`src/rtl/elevator_scheduler.sv`:
```
// elevator_scheduler: car sequencing controller. Latches call-button presses,
// picks a target floor, runs travel/door phases on move_clk ticks, and
// enforces the SOS and overload interlocks.
// Build option: define ELEVATOR_COLLECTIVE_EN for collective (SCAN) scheduling;
// leave it undefined for fixed-priority (lowest pending floor) scheduling.
module elevator_scheduler #(
  parameter int NUM_FLOORS      = 3,
  parameter int TICKS_PER_FLOOR = 2,
  parameter int DOOR_TICKS      = 3
) (
  input  logic                  clk,
  input  logic                  rst_n,
  input  logic [NUM_FLOORS-1:0] buttons,
  input  logic                  move_clk,
  input  logic                  sos_mode,
  input  logic                  weight_limit_exceeded,
  output logic [2:0]            floor,
  output logic                  moving,
  output logic                  dir_up,
  output logic                  door_open,
  output logic [NUM_FLOORS-1:0] pending,
  output logic                  halted
);

  typedef enum logic [2:0] {
    S_IDLE = 3'd0,
    S_UP   = 3'd1,
    S_DOWN = 3'd2,
    S_DOOR = 3'd3,
    S_HALT = 3'd4
  } state_t;

  localparam logic [2:0] TOP_FLOOR  = 3'(NUM_FLOORS - 1);
  localparam logic [3:0] TRAVEL_END = 4'(TICKS_PER_FLOOR - 1);
  localparam logic [3:0] DOOR_END   = 4'(DOOR_TICKS - 1);

  state_t                state_reg, state_next;
  logic [2:0]            floor_reg, floor_next;
  logic                  dir_up_reg, dir_up_next;
  logic [NUM_FLOORS-1:0] pending_reg, pending_next;
  logic [3:0]            travel_cnt_reg, travel_cnt_next;
  logic [3:0]            door_cnt_reg, door_cnt_next;
  logic                  move_clk_q_reg;
  logic                  tick;
  logic [NUM_FLOORS-1:0] press;
  logic [NUM_FLOORS-1:0] set_mask, clr_mask;
  logic [2:0]            pick, new_floor;
  logic                  stop_hit, go_on;

`ifndef ELEVATOR_COLLECTIVE_EN
  logic [2:0]            target_reg, target_next;
`endif

  // One-hot mask of a floor index.
  function automatic logic [NUM_FLOORS-1:0] onehot(input logic [2:0] f);
    logic [NUM_FLOORS-1:0] m;
    m = '0;
    for (int i = 0; i < NUM_FLOORS; i++)
      if (i == int'(f)) m[i] = 1'b1;
    return m;
  endfunction

`ifdef ELEVATOR_COLLECTIVE_EN
  // {found, floor} of the nearest pending floor above f.
  function automatic logic [3:0] nearest_up(input logic [NUM_FLOORS-1:0] p,
                                            input logic [2:0] f);
    logic [3:0] r;
    r = '0;
    for (int i = NUM_FLOORS - 1; i >= 0; i--)
      if (p[i] && (i > int'(f))) r = {1'b1, 3'(i)};
    return r;
  endfunction

  // {found, floor} of the nearest pending floor below f.
  function automatic logic [3:0] nearest_dn(input logic [NUM_FLOORS-1:0] p,
                                            input logic [2:0] f);
    logic [3:0] r;
    r = '0;
    for (int i = 0; i < NUM_FLOORS; i++)
      if (p[i] && (i < int'(f))) r = {1'b1, 3'(i)};
    return r;
  endfunction
`else
  // Lowest-index set bit of p.
  function automatic logic [2:0] lowest_set(input logic [NUM_FLOORS-1:0] p);
    logic [2:0] r;
    r = '0;
    for (int i = NUM_FLOORS - 1; i >= 0; i--)
      if (p[i]) r = 3'(i);
    return r;
  endfunction
`endif

  // Per-button 2-flop synchronizer plus a history flop for 1->0 detection.
  // Flops reset to "pressed" so a button held through reset is not a new press.
  genvar gi;
  generate
    for (gi = 0; gi < NUM_FLOORS; gi++) begin : g_sync
      logic s1_reg, s2_reg, s3_reg;
      // Synchronize the raw button and keep the previous synchronized value.
      always_ff @(posedge clk or negedge rst_n) begin
        if (!rst_n) begin
          s1_reg <= 1'b0;
          s2_reg <= 1'b0;
          s3_reg <= 1'b0;
        end else begin
          s1_reg <= buttons[gi];
          s2_reg <= s1_reg;
          s3_reg <= s2_reg;
        end
      end
      assign press[gi] = s3_reg & ~s2_reg;
    end
  endgenerate

  // Registered copy of move_clk for rising-edge tick detection.
  always_ff @(posedge clk or negedge rst_n) begin
    if (!rst_n) move_clk_q_reg <= 1'b0;
    else        move_clk_q_reg <= move_clk;
  end

  assign tick = move_clk & ~move_clk_q_reg;

  // State and datapath registers.
  always_ff @(posedge clk or negedge rst_n) begin
    if (!rst_n) begin
      state_reg      <= S_IDLE;
      floor_reg      <= '0;
      dir_up_reg     <= 1'b1;
      pending_reg    <= '0;
      travel_cnt_reg <= '0;
      door_cnt_reg   <= '0;
`ifndef ELEVATOR_COLLECTIVE_EN
      target_reg     <= '0;
`endif
    end else begin
      state_reg      <= state_next;
      floor_reg      <= floor_next;
      dir_up_reg     <= dir_up_next;
      pending_reg    <= pending_next;
      travel_cnt_reg <= travel_cnt_next;
      door_cnt_reg   <= door_cnt_next;
`ifndef ELEVATOR_COLLECTIVE_EN
      target_reg     <= target_next;
`endif
    end
  end

  // Next-state, scheduling and request bookkeeping.
  always_comb begin
    state_next      = state_reg;
    floor_next      = floor_reg;
    dir_up_next     = dir_up_reg;
    travel_cnt_next = travel_cnt_reg;
    door_cnt_next   = door_cnt_reg;
`ifndef ELEVATOR_COLLECTIVE_EN
    target_next     = target_reg;
`endif
    set_mask        = press;
    clr_mask        = '0;
    pick            = floor_reg;
    new_floor       = floor_reg;
    stop_hit        = 1'b0;
    go_on           = 1'b0;

    if (sos_mode) begin
      // Emergency stop overrides everything and drops all requests.
      state_next      = S_HALT;
      travel_cnt_next = '0;
      door_cnt_next   = '0;
      set_mask        = '0;
      clr_mask        = '1;
    end else begin
      case (state_reg)
        S_IDLE: begin
          if (pending_reg != '0) begin
`ifdef ELEVATOR_COLLECTIVE_EN
            if ((pending_reg & onehot(floor_reg)) != '0)
              pick = floor_reg;
            else if (dir_up_reg ? nearest_up(pending_reg, floor_reg)[3]
                                : nearest_dn(pending_reg, floor_reg)[3])
              pick = dir_up_reg ? nearest_up(pending_reg, floor_reg)[2:0]
                                : nearest_dn(pending_reg, floor_reg)[2:0];
            else
              pick = dir_up_reg ? nearest_dn(pending_reg, floor_reg)[2:0]
                                : nearest_up(pending_reg, floor_reg)[2:0];
`else
            pick        = lowest_set(pending_reg);
            target_next = pick;
`endif
            travel_cnt_next = '0;
            if (pick == floor_reg) begin
              state_next    = S_DOOR;
              door_cnt_next = '0;
              clr_mask      = onehot(floor_reg);
            end else if (pick > floor_reg) begin
              state_next  = S_UP;
              dir_up_next = 1'b1;
            end else begin
              state_next  = S_DOWN;
              dir_up_next = 1'b0;
            end
          end
        end

        S_UP, S_DOWN: begin
          if (tick) begin
            if (travel_cnt_reg >= TRAVEL_END) begin
              travel_cnt_next = '0;
              if ((state_reg == S_UP) ? (floor_reg >= TOP_FLOOR) : (floor_reg == 3'd0)) begin
                // Already at the shaft limit: never drive floor out of range.
                state_next = S_IDLE;
              end else begin
                new_floor  = (state_reg == S_UP) ? floor_reg + 3'd1 : floor_reg - 3'd1;
                floor_next = new_floor;
`ifdef ELEVATOR_COLLECTIVE_EN
                stop_hit = (pending_reg & onehot(new_floor)) != '0;
                go_on    = (state_reg == S_UP) ? nearest_up(pending_reg, new_floor)[3]
                                               : nearest_dn(pending_reg, new_floor)[3];
`else
                stop_hit = (new_floor == target_reg);
                go_on    = (state_reg == S_UP) ? (new_floor != TOP_FLOOR)
                                               : (new_floor != 3'd0);
`endif
                if (stop_hit) begin
                  state_next    = S_DOOR;
                  door_cnt_next = '0;
                  clr_mask      = onehot(new_floor);
                end else if (!go_on) begin
                  state_next = S_IDLE;
                end
              end
            end else begin
              travel_cnt_next = travel_cnt_reg + 4'd1;
            end
          end
        end

        S_DOOR: begin
          // A call for this floor reopens the door instead of queueing.
          set_mask = press & ~onehot(floor_reg);
          if ((press & onehot(floor_reg)) != '0) begin
            door_cnt_next = '0;
          end else if (weight_limit_exceeded) begin
            door_cnt_next = '0;
          end else if (tick) begin
            if (door_cnt_reg >= DOOR_END) begin
              door_cnt_next = '0;
              state_next    = S_IDLE;
            end else begin
              door_cnt_next = door_cnt_reg + 4'd1;
            end
          end
        end

        S_HALT: begin
          set_mask   = '0;
          state_next = S_IDLE;
        end

        default: state_next = S_IDLE;
      endcase
    end

    // An arrival clear beats a same-edge press for the same floor.
    pending_next = (pending_reg | set_mask) & ~clr_mask;
  end

  assign floor     = floor_reg;
  assign moving    = (state_reg == S_UP) || (state_reg == S_DOWN);
  assign dir_up    = dir_up_reg;
  assign door_open = (state_reg == S_DOOR);
  assign pending   = pending_reg;
  assign halted    = (state_reg == S_HALT);

endmodule

```
`config.mk`:
```
export PLATFORM = asap7
export DESIGN_NAME = elevator_scheduler
export DESIGN_NICKNAME = d
export VERILOG_FILES = /design/src/rtl/elevator_scheduler.sv
export SDC_FILE = /design/constraint.sdc
export NUM_CORES = 1
export LEC_CHECK = 0
export BUFFER_PORTS_ARGS = -buffer_cell BUFx2_ASAP7_75t_R
export CAP_MARGIN = 20
export CORE_UTILIZATION = 58
export CORNER = BC
export DETAILED_ROUTE_END_ITERATION = 8
export GPL_TIMING_DRIVEN = 0
export PLACE_DENSITY = 0.79
export SLEW_MARGIN = 40
export SYNTH_ARGS = -nofsm -noshare
export SYNTH_HDL_FRONTEND = slang
export SYNTH_SLANG_ARGS = --single-unit
```
`constraint.sdc`:
```
# times in ps, capacitances in fF
create_clock -name clk -period 303 [get_ports clk]
set_input_delay 45.45 -clock clk [delete_from_list [all_inputs] [get_ports clk]]
set_output_delay 45.45 -clock clk [all_outputs]
set_load 2 [all_outputs]
```
==> results of run 1 <==
-- final timing paths --
kind	end	depth (start not counted)	startpoint	slack [ps]
min in group asynchronous	target_reg[0]	1	rst_n	15
worst min register to register	g_sync[0].s2_reg	1	g_sync[0].s1_reg	32
worst max-delay path	door_cnt_reg[0]	9	state_reg[1]	19
max in group asynchronous	dir_up	1	rst_n	249
worst max register to register	door_cnt_reg[0]	9	state_reg[1]	19
worst min-delay path	g_sync[2].s1_reg	1	buttons[2]	4
-- layout make-up --
cell class,count,area (um2),share of cell area (%)
Multi-Input combinational cell,111,12.3,43.6
Sequential cell,25,9.48,33.7
Tap cell,46,1.34,4.77
Buffer,12,1.27,4.51
Inverter,26,1.21,4.30
Timing Repair Buffer,16,1.17,4.15
Tie cell,25,1.09,3.89
Clock buffer,4,0.292,1.04
-- power by group through the flow --
| stage | registers (mW) | clock network [mW] | logic (mW) |
|---|---|---|---|
| final | 0.150 | 0.0533 | 0.249 |
| after global routing | 0.151 | 0.0567 | 0.259 |
| after CTS | 0.150 | 0.0543 | 0.249 |
| after detailed placement | 0.154 | 0 | 0.248 |
| after global placement | 0.153 | 0 | 0.245 |
| after floorplan | 0.151 | 0 | 0.216 |
-- stage by stage --
stage,utilization [%],total power [mW]
finish,70.5,0.452
CTS,70.5,0.453
global route,70.5,0.467
floorplan,-,0.367
global placement,69.7,0.398
detailed placement,69.7,0.401
-- critical path, delay by kind of cell, from the launching register on --
family,cells,cell delay [ps]
adders and majority gates,1,43
buffers and inverters,1,19
and+or+nand+nor,4,96
AOI/OAI and AO/OA,2,36
DFF,1,47
xor gates and xnor gates,1,28
-- placed cells by master (no fill, tap or decap), drive strengths merged, types with 5 or more instances in the layout --
master	count
OR3	8
AO21	8
AND3	9
TIEHI	25
NAND2	14
NOR2	7
INV	26
OR2	5
OA21	7
OAI21	5
DFFASRHQN	25
BUF	32
OR4	6
AND2	7
AND4	5
-- logic make-up after synthesis --
| family | after synthesis | synth area share, % |
|---|---|---|
| AND/OR/NAND/NOR | 70 | 29.0 |
| buffers and inverters | 38 | 10.2 |
| AO/OA/AOI/OAI | 34 | 16.7 |
| flip-flops | 25 | 39.0 |
| XOR/XNOR | 6 | 4.02 |
| adder cells (fa/ha/maj) | 1 | 0.841 |
| other | 1 | 0.180 |
-- routing by layer --
metal / track usage, % / share of wire [%] / vias up
M1: - / - / 647
M2: 16.9 / 34 / 920
M3: 17.8 / 54 / 90
M4: 2.04 / 9.3 / 13
M5: 2.52 / 3.2 / 0
M6: 0 / 0 / 0
M7: 0 / 0 / -
==> impl_metrics.tcl, run 1 <==
set metrics [dict create \
    status "completed" \
    wl_um 432 \
    critPathSlowestCell "DFFASRHQNx1" \
    slew_headroom_pct 73.7 \
    dr.pass1.iters 2 \
    crit_arrival_ps 308 \
    cts_resized 0 \
    pwr-share-clk_pct 11.8 \
    dr.first_iter.drc_count 24 \
    htreeDepth 1 \
    crit_required_ps 327 \
    crit_type "reg2reg" \
    cts_tree "built" \
    port_buffers 16 \
    ctsRootBufferMaster "BUFx2" \
    n_antenna_cell 0 \
    setup_ws_ps 18.7 \
    grt_overflow 0 \
    nNetsFinal 229 \
    seq_power_share_pct 33.2 \
    antenna_left 0 \
    drv_cap 0 \
    fp.dieW_um 8.47 \
    synth_area_leaders "DFFASRHQNx1 39%, NAND2x1 5.0%, INVx1 4.0%" \
    min_period_over_period_pct 93.8 \
    netlist_area_um2 24.3 \
    numCtsBuffers 3 \
    design_area_um2 28.1 \
    fin_cells 265 \
    core-area_um2 39.9 \
    grt_pass1_wl_um 704 \
    grt_pass1_vias 1547 \
    dp_hpwl_um 338 \
    critPathMaxStageDelay_ps 47 \
    ios 18 \
    drc 0 \
    pre_cts_ws_ps 25.6 \
    drive_above_1_share_pct 32.0 \
    placed_cells 261 \
    syn_inst 175 \
    yosys_most_used_dff "DFFASRHQNx1" \
    tns_ps 0 \
    place_area_um2 27.8 \
    setup_viol 0 \
    rsz0062_at_grt "no" \
    synth_common_cells "25 x DFFASRHQNx1, 22 x INVx1, 14 x NAND2x1" \
    p_sw_mw 0.185 \
    crit_fanout 8 \
    vias_per_cell 6.30 \
    end_kind "flop" \
    p_int_mw 0.267 \
    wl_m4_um 40 \
    clkTransAtPathRegs_ps 29 \
    die_area_um2 71.7 \
    clock-sinks 25 \
    synth.most_common_cell "DFFASRHQNx1" \
    hold_buffers 0 \
    ys_seq_elements 25 \
    yosysTopAreaCell "DFFASRHQNx1" \
    clk-insertion-delay-late_ps 36 \
    maxSlewViolCount 0 \
    synth.yosys.seq_area_share_pct 39.0 \
    wl_m3_um 232 \
    hold_path.class "in2reg" \
    area_growth_syn_to_layout_pct 15.9 \
    cts_setup_buffers 0 \
    die_height_um 8.47 \
    crit_path_start_kind "flop" \
    grt_usage_pct 8.08 \
    cts.path.max_buffers 2 \
    max-vdd-ir-drop_mv 4.79 \
    synth_top_area_share_pct 39.0 \
    rows 23 \
    wl_m2_um 145 \
    fin_skew_ps 3.92 \
    whs_ps 4.48 \
    period_needed_ps 284 \
    swShare_pct 40.9 \
    finalHoldViolations 0 \
    leakage_nw 14.5 \
    crit_chain "BUFx6f > NAND2x1 > OR2x2 > FAx1 > XNOR2x2 > AND4x1 > AO21x1 > AND5x1 > AO21x2" \
    vias 1670 \
    gp_congestion 0.485 \
    nFillCells 219 \
    yosysWarnings 1 \
    grt_max_degree 26 \
    start_util_pct 60.8 \
    fmax_mhz 3520 \
    avgSynthCellArea_um2 0.139 \
    power_per_cell_area_nw_per_um2 16100 \
    worst_pin_slew_ps 84.1 \
    synthArstFlopShare_pct 100 \
    synth.distinct_cells 39 \
    power_frac_comb_pct 55.0 \
    detail_route.wl_per_cell_um 1.63 \
]
No activity file was read; power rests on OpenSTA's default activity.
==> inputs of run 2 (changes only) <==
--- a/config.mk
+++ b/config.mk
@@ -11,6 +11,7 @@
 export CORNER = BC
 export DETAILED_ROUTE_END_ITERATION = 8
 export GPL_TIMING_DRIVEN = 0
+export MAX_ROUTING_LAYER = M5
 export PLACE_DENSITY = 0.79
 export SLEW_MARGIN = 40
 export SYNTH_ARGS = -nofsm -noshare
==> constraint.sdc (replaced) <==
# times in ps, capacitances in fF
create_clock -name clk -period 360 [get_ports clk]
set_input_delay 54 -clock clk [delete_from_list [all_inputs] [get_ports clk]]
set_output_delay 54 -clock clk [all_outputs]
set_load 2 [all_outputs]
==> run 2 against run 1 <==
Compared with the run above:
- clock-buffer cell count did not move
- flip-flop and latch count did not move
- largest cell class unchanged
- clock power fell by 16%
- highest routed layer unchanged
- largest power group unchanged
- worst hold slack improved by 8.7 ps
- via count rose by 0.12%
- first-iteration DRC count fell by 4.2%
- critical endpoint unchanged
- critical path depth did not move
- wire length fell by 0.46%
- clock skew fell by 0.29 ps
- non-clock buffer count did not move
==> impl_metrics.tcl, run 2 (same netlist as run 1, synthesis figures left out) <==
set metrics [dict create \
    status "completed" \
    min_period_over_period_pct 79.3 \
    die_area_um2 71.7 \
    area_growth_syn_to_layout_pct 15.9 \
    nFillCells 219 \
    crit_arrival_ps 309 \
    ctsRootBufferMaster "BUFx2" \
    maxSlewViolCount 0 \
    period_needed_ps 285 \
    fin_cells 265 \
    clock-sinks 25 \
    die_height_um 8.47 \
    critPathSlowestCell "DFFASRHQNx1" \
    dr.first_iter.drc_count 23 \
    pwr-share-clk_pct 11.8 \
    p_int_mw 0.225 \
    cts.path.max_buffers 2 \
    power_per_cell_area_nw_per_um2 13500 \
    rsz0062_at_grt "no" \
    port_buffers 16 \
    cp_num_buf_inv 1 \
    grt_pass1_wl_um 707 \
    dp_hpwl_um 338 \
    drc 0 \
    grt_overflow 0 \
    drive_above_1_share_pct 32.0 \
    swShare_pct 40.9 \
    dr.pass1.iters 2 \
    multi_input_area_um2 12.3 \
    crit_path_start_kind "flop" \
    gp_congestion 0.535 \
    max-vdd-ir-drop_mv 4.03 \
    p_sw_mw 0.156 \
    reg2reg_depth 9 \
    start_util_pct 60.8 \
    final_cell_mix "25 x BUFx2, 25 x DFFASRHQNx1, 25 x TIEHIx1" \
    fp.dieW_um 8.47 \
    crit_type "reg2reg" \
    worst-path-stages 9 \
    rows 23 \
    nNetsFinal 229 \
    crit_required_ps 384 \
    vias 1672 \
    seq_power_share_pct 33.2 \
    grt_usage_pct 10.6 \
    antenna_left 0 \
    hold_path.class "in2reg" \
    leakage_nw 14.5 \
    power_frac_comb_pct 55.1 \
    cts_resized 0 \
    cts_setup_buffers 0 \
    vias_per_cell 6.31 \
    placed_cells 261 \
    cts_tree "built" \
    tns_ps 0 \
    numCtsBuffers 3 \
    fmax_mhz 3500 \
    setup_viol 0 \
    slew_headroom_pct 73.4 \
    core-area_um2 39.9 \
    finalHoldViolations 0 \
    end_kind "flop" \
    wl_um 430 \
    critPathMaxStageDelay_ps 47 \
    worst_pin_slew_ps 85.3 \
    drv_cap 0 \
    crit_family "simple AND/OR/NAND/NOR gates" \
    clkTransAtPathRegs_ps 29 \
    n_antenna_cell 0 \
    grt_max_degree 26 \
    clk-insertion-delay-late_ps 36 \
    hold_buffers 0 \
    crit_fanout 8 \
    seqCellArea_um2 9.48 \
    crit_chain "BUFx6f > NAND2x1 > OR2x2 > FAx1 > XNOR2x2 > AND4x1 > AO21x1 > AND5x1 > AO21x2" \
    detail_route.wl_per_cell_um 1.62 \
    ios 18 \
    htreeDepth 1 \
    min_path_cells 1 \
    fin_skew_ps 3.62 \
    grt_pass1_vias 1536 \
]
==> run 2: worst paths after layout <==
kind,start,to,slack [ps]
max,state_reg[1],door_cnt_reg[0],75
max reg2reg,state_reg[1],door_cnt_reg[0],75
max in group asynchronous,rst_n,dir_up,297
min reg2reg,g_sync[0].s1_reg,g_sync[0].s2_reg,32
min,buttons[2],g_sync[2].s1_reg,13
min in group asynchronous,rst_n,target_reg[0],24
==> run 2: worst reg2reg max path: stages, from the launching register on <==
cell         delay (ps)
DFFASRHQNx1          47
BUFx6f               19
NAND2x1              19
OR2x2                22
FAx1                 43
XNOR2x2              28
AND4x1               29
AO21x1               24
AND5x1               30
AO21x2               13
==> run 2: power by group through the flow <==
stage	clock network, mW	registers, mW	logic (mW)
6_report	0.0448	0.126	0.210
5_1_grt	0.0477	0.127	0.218
4_1_cts	0.0457	0.127	0.209
3_5_place_dp	0	0.129	0.209
3_3_place_gp	0	0.129	0.206
2_1_floorplan	0	0.127	0.181
==> run 2: metrics by stage <==
stage	total power [mW]	hold slack [ps]	util [%]	worst slack (ps)	instance area, um2
5_1_grt	0.393	10.9	70.5	69.9	28.1
2_1_floorplan	0.309	28.2	-	94.4	25.3
6_report	0.381	13.2	70.5	74.6	28.1
3_3_place_gp	0.335	31.5	69.7	81.1	27.8
4_1_cts	0.382	12.6	70.5	77.5	28.1
3_5_place_dp	0.338	31.6	69.7	82.5	27.8
==> run 2: final cells by class <==
cell class / count / area share (%)
clock buffers: 4 / 1.04
tie cells: 25 / 3.89
repair buffers: 16 / 4.15
inverters: 26 / 4.30
plain buffers: 12 / 4.51
well taps: 46 / 4.77
multi-input cells: 111 / 43.6
flip-flops and latches: 25 / 33.7
==> run 2: routing by layer <==
layer / wire (um) / up-vias / GRT usage (%)
M5: 12 / 0 / 2.27
M2: 151 / 911 / 17.4
M4: 37 / 13 / 1.56
M3: 229 / 101 / 17.9
M7: 0 / - / -
M6: 0 / 0 / -
M1: - / 647 / -
==> inputs of run 3 (changes only) <==
==> constraint.sdc (replaced) <==
# times in ps, capacitances in fF
create_clock -name clk -period 280 [get_ports clk]
set_input_delay 42 -clock clk [delete_from_list [all_inputs] [get_ports clk]]
set_output_delay 42 -clock clk [all_outputs]
set_load 2 [all_outputs]
==> run 3 against run 2 <==
Compared with the run above:
- sequential share of layout area fell by 0.77 points
- register-to-register slack got worse by 68 ps
- non-clock buffer count rose by 7
- clock-buffer cell count did not move
- largest power group unchanged
==> impl_metrics.tcl, run 3 (same netlist as run 1, synthesis figures left out) <==
set metrics [dict create \
    critPathMaxStageDelay_ps 46 \
    dr.pass1.iters 2 \
    regToRegSetupSlack_ps 6 \
    worstSetupEndpoint "door_cnt_reg[0]" \
    rsz0062_at_grt "no" \
    dr.first_iter.drc_count 35 \
    period_needed_ps 274 \
    htreeDepth 1 \
    fp.dieW_um 8.47 \
    wl_um 442 \
    worst-path-stages 9 \
    dp_hpwl_um 338 \
    vias_per_cell 6.26 \
    final_common_cell "BUFx2" \
    drc 0 \
    finalHoldViolations 0 \
    nFillCells 216 \
    nNetsFinal 236 \
    crit_family "simple AND/OR/NAND/NOR gates" \
    pwr-share-clk_pct 11.4 \
    p_int_mw 0.304 \
    port_buffers 16 \
    r2r-start "state_reg[2]" \
    tns_ps 0 \
    cp_num_buf_inv 1 \
    status "completed" \
    crit_arrival_ps 300 \
    vias 1704 \
    slew_headroom_pct 73.5 \
    gp_congestion 0.535 \
    numCtsBuffers 3 \
    end_kind "flop" \
    area_growth_syn_to_layout_pct 18.6 \
    power_per_cell_area_nw_per_um2 17700 \
    grt_usage_pct 10.6 \
    max-vdd-ir-drop_mv 5.26 \
    cts.path.max_buffers 2 \
    cts_tree "built" \
    crit_start "state_reg[2]" \
    leakage_nw 15.1 \
    regToRegEndpoint "door_cnt_reg[0]" \
    n_antenna_cell 0 \
    worst_pin_slew_ps 84.9 \
    maxSlewViolCount 0 \
    die_area_um2 71.7 \
    crit_fanout 9 \
    antenna_left 0 \
    reg2reg_depth 9 \
    start_util_pct 60.8 \
    crit_chain "BUFx6f > NAND2x2 > OR2x2 > FAx1 > XNOR2x2 > AND4x2 > AO21x2 > AND5x1 > AO21x2" \
    placed_cells 261 \
    ios 18 \
    grt_pass1_wl_um 708 \
    rows 23 \
    crit_required_ps 306 \
    grt_pass1_vias 1542 \
    p_total_mw 0.510 \
    grt_overflow 0 \
    hold_path.class "in2reg" \
    setup_viol 0 \
    fmax_mhz 3660 \
    cpMostUsedCell "AO21x2" \
    clk-insertion-delay-late_ps 37 \
    p_sw_mw 0.206 \
    grt_max_degree 26 \
    fin_cells 272 \
    whs_ps 2.92 \
    seq_power_share_pct 31.9 \
    critPathSlowestCell "DFFASRHQNx1" \
    min_period_over_period_pct 97.7 \
    clkTransAtPathRegs_ps 28 \
    final_cell_mix "28 x BUFx2, 25 x DFFASRHQNx1, 25 x TIEHIx1" \
    ctsRootBufferMaster "BUFx2" \
    fin_skew_ps 3.83 \
    crit_path_start_kind "flop" \
    drv_cap 0 \
    power_frac_comb_pct 56.8 \
    clock-sinks 25 \
    swShare_pct 40.4 \
    drive_above_1_share_pct 35.4 \
    crit_type "reg2reg" \
    detail_route.wl_per_cell_um 1.63 \
    core-area_um2 39.9 \
    die_height_um 8.47 \
]
==> run 3: cell count changes in the layout (fill, tap and decap cells not counted) <==
| cell | previous run | this run |
|---|---|---|
| NAND2x1 | 14 | 13 |
| AO21x1 | 7 | 6 |
| AND4x1 | 5 | 4 |
| AO21x2 | 1 | 2 |
| BUFx3 | 1 | 5 |
| AND4x2 | 0 | 1 |
| NAND2x2 | 0 | 1 |
| BUFx2 | 25 | 28 |
==> run 3: power by group through the flow <==
| stage | Sequential (mW) | Clock (mW) | Combinational, mW |
|---|---|---|---|
| 6_report | 0.162 | 0.0579 | 0.290 |
| 5_1_grt | 0.164 | 0.0614 | 0.300 |
| 4_1_cts | 0.163 | 0.0588 | 0.276 |
| 3_5_place_dp | 0.166 | 0 | 0.268 |
| 3_3_place_gp | 0.166 | 0 | 0.265 |
| 2_1_floorplan | 0.164 | 0 | 0.233 |
==> run 3: how the worst min path moves through the flow <==
| stage | from | to | slack (ps) | cells past startpoint |
|---|---|---|---|---|
| after floorplan | rst_n | dir_up | 16 | 0 |
| after detailed placement | g_sync[0].s1_reg | g_sync[0].s2_reg | 32 | 1 |
| after global routing | move_clk | move_clk_q_reg | 0.4 | 1 |
| after CTS | buttons[2] | g_sync[2].s1_reg | 0.6 | 1 |
| after global placement | g_sync[0].s1_reg | g_sync[0].s2_reg | 31 | 1 |
| final | move_clk | move_clk_q_reg | 3 | 1 |
==> run 3: through the flow <==
| stage | util [%] | worst slack (ps) | area, um2 |
|---|---|---|---|
| final | 72.1 | 6.44 | 28.8 |
| after global routing | 72.1 | 1.22 | 28.8 |
| after CTS | 70.9 | 5.66 | 28.3 |
| after detailed placement | 69.7 | 2.50 | 27.8 |
| after global placement | 69.7 | 1.09 | 27.8 |
| after floorplan | - | 14.4 | 25.3 |
==> run 3: worst register-to-register path: cells and delay by family (launching register included) <==
kind	cells	stage delay, ps
xor+xnor	1	28
buf+inv	1	20
simple gates	4	94
compound gates	2	35
fa+ha+maj	1	42
flops	1	46
==> run 3: per-layer routing <==
layer	GRT usage [%]	part of all wire, %	vias to the layer above	wire (um)
M1	-	-	662	-
M2	17.5	36	936	157
M3	17.9	54	93	238
M4	1.56	7.7	13	34
M5	2.27	2.7	0	12
M6	-	0	0	0
M7	-	0	-	0
==> run 3: what timing repair did <==
action / CTS / global route
hold endpoints to repair: 0 / 3
pin swaps: 2 / 1
setup buffers: 1 / 3
gates resized for setup: 2 / 1
endpoints found under the setup margin: 1 / 2
hold buffers: 0 / 3
==> run 3: layout make-up <==
cell class / count / area, um2 / area share, %
multi-input combinational: 111 / 12.4 / 43.0
sequential: 25 / 9.48 / 32.9
timing repair buffer: 23 / 1.74 / 6.03
tap: 46 / 1.34 / 4.66
buffer: 12 / 1.27 / 4.41
inverter: 26 / 1.21 / 4.20
tie: 25 / 1.09 / 3.80
clock buffer: 4 / 0.292 / 1.01
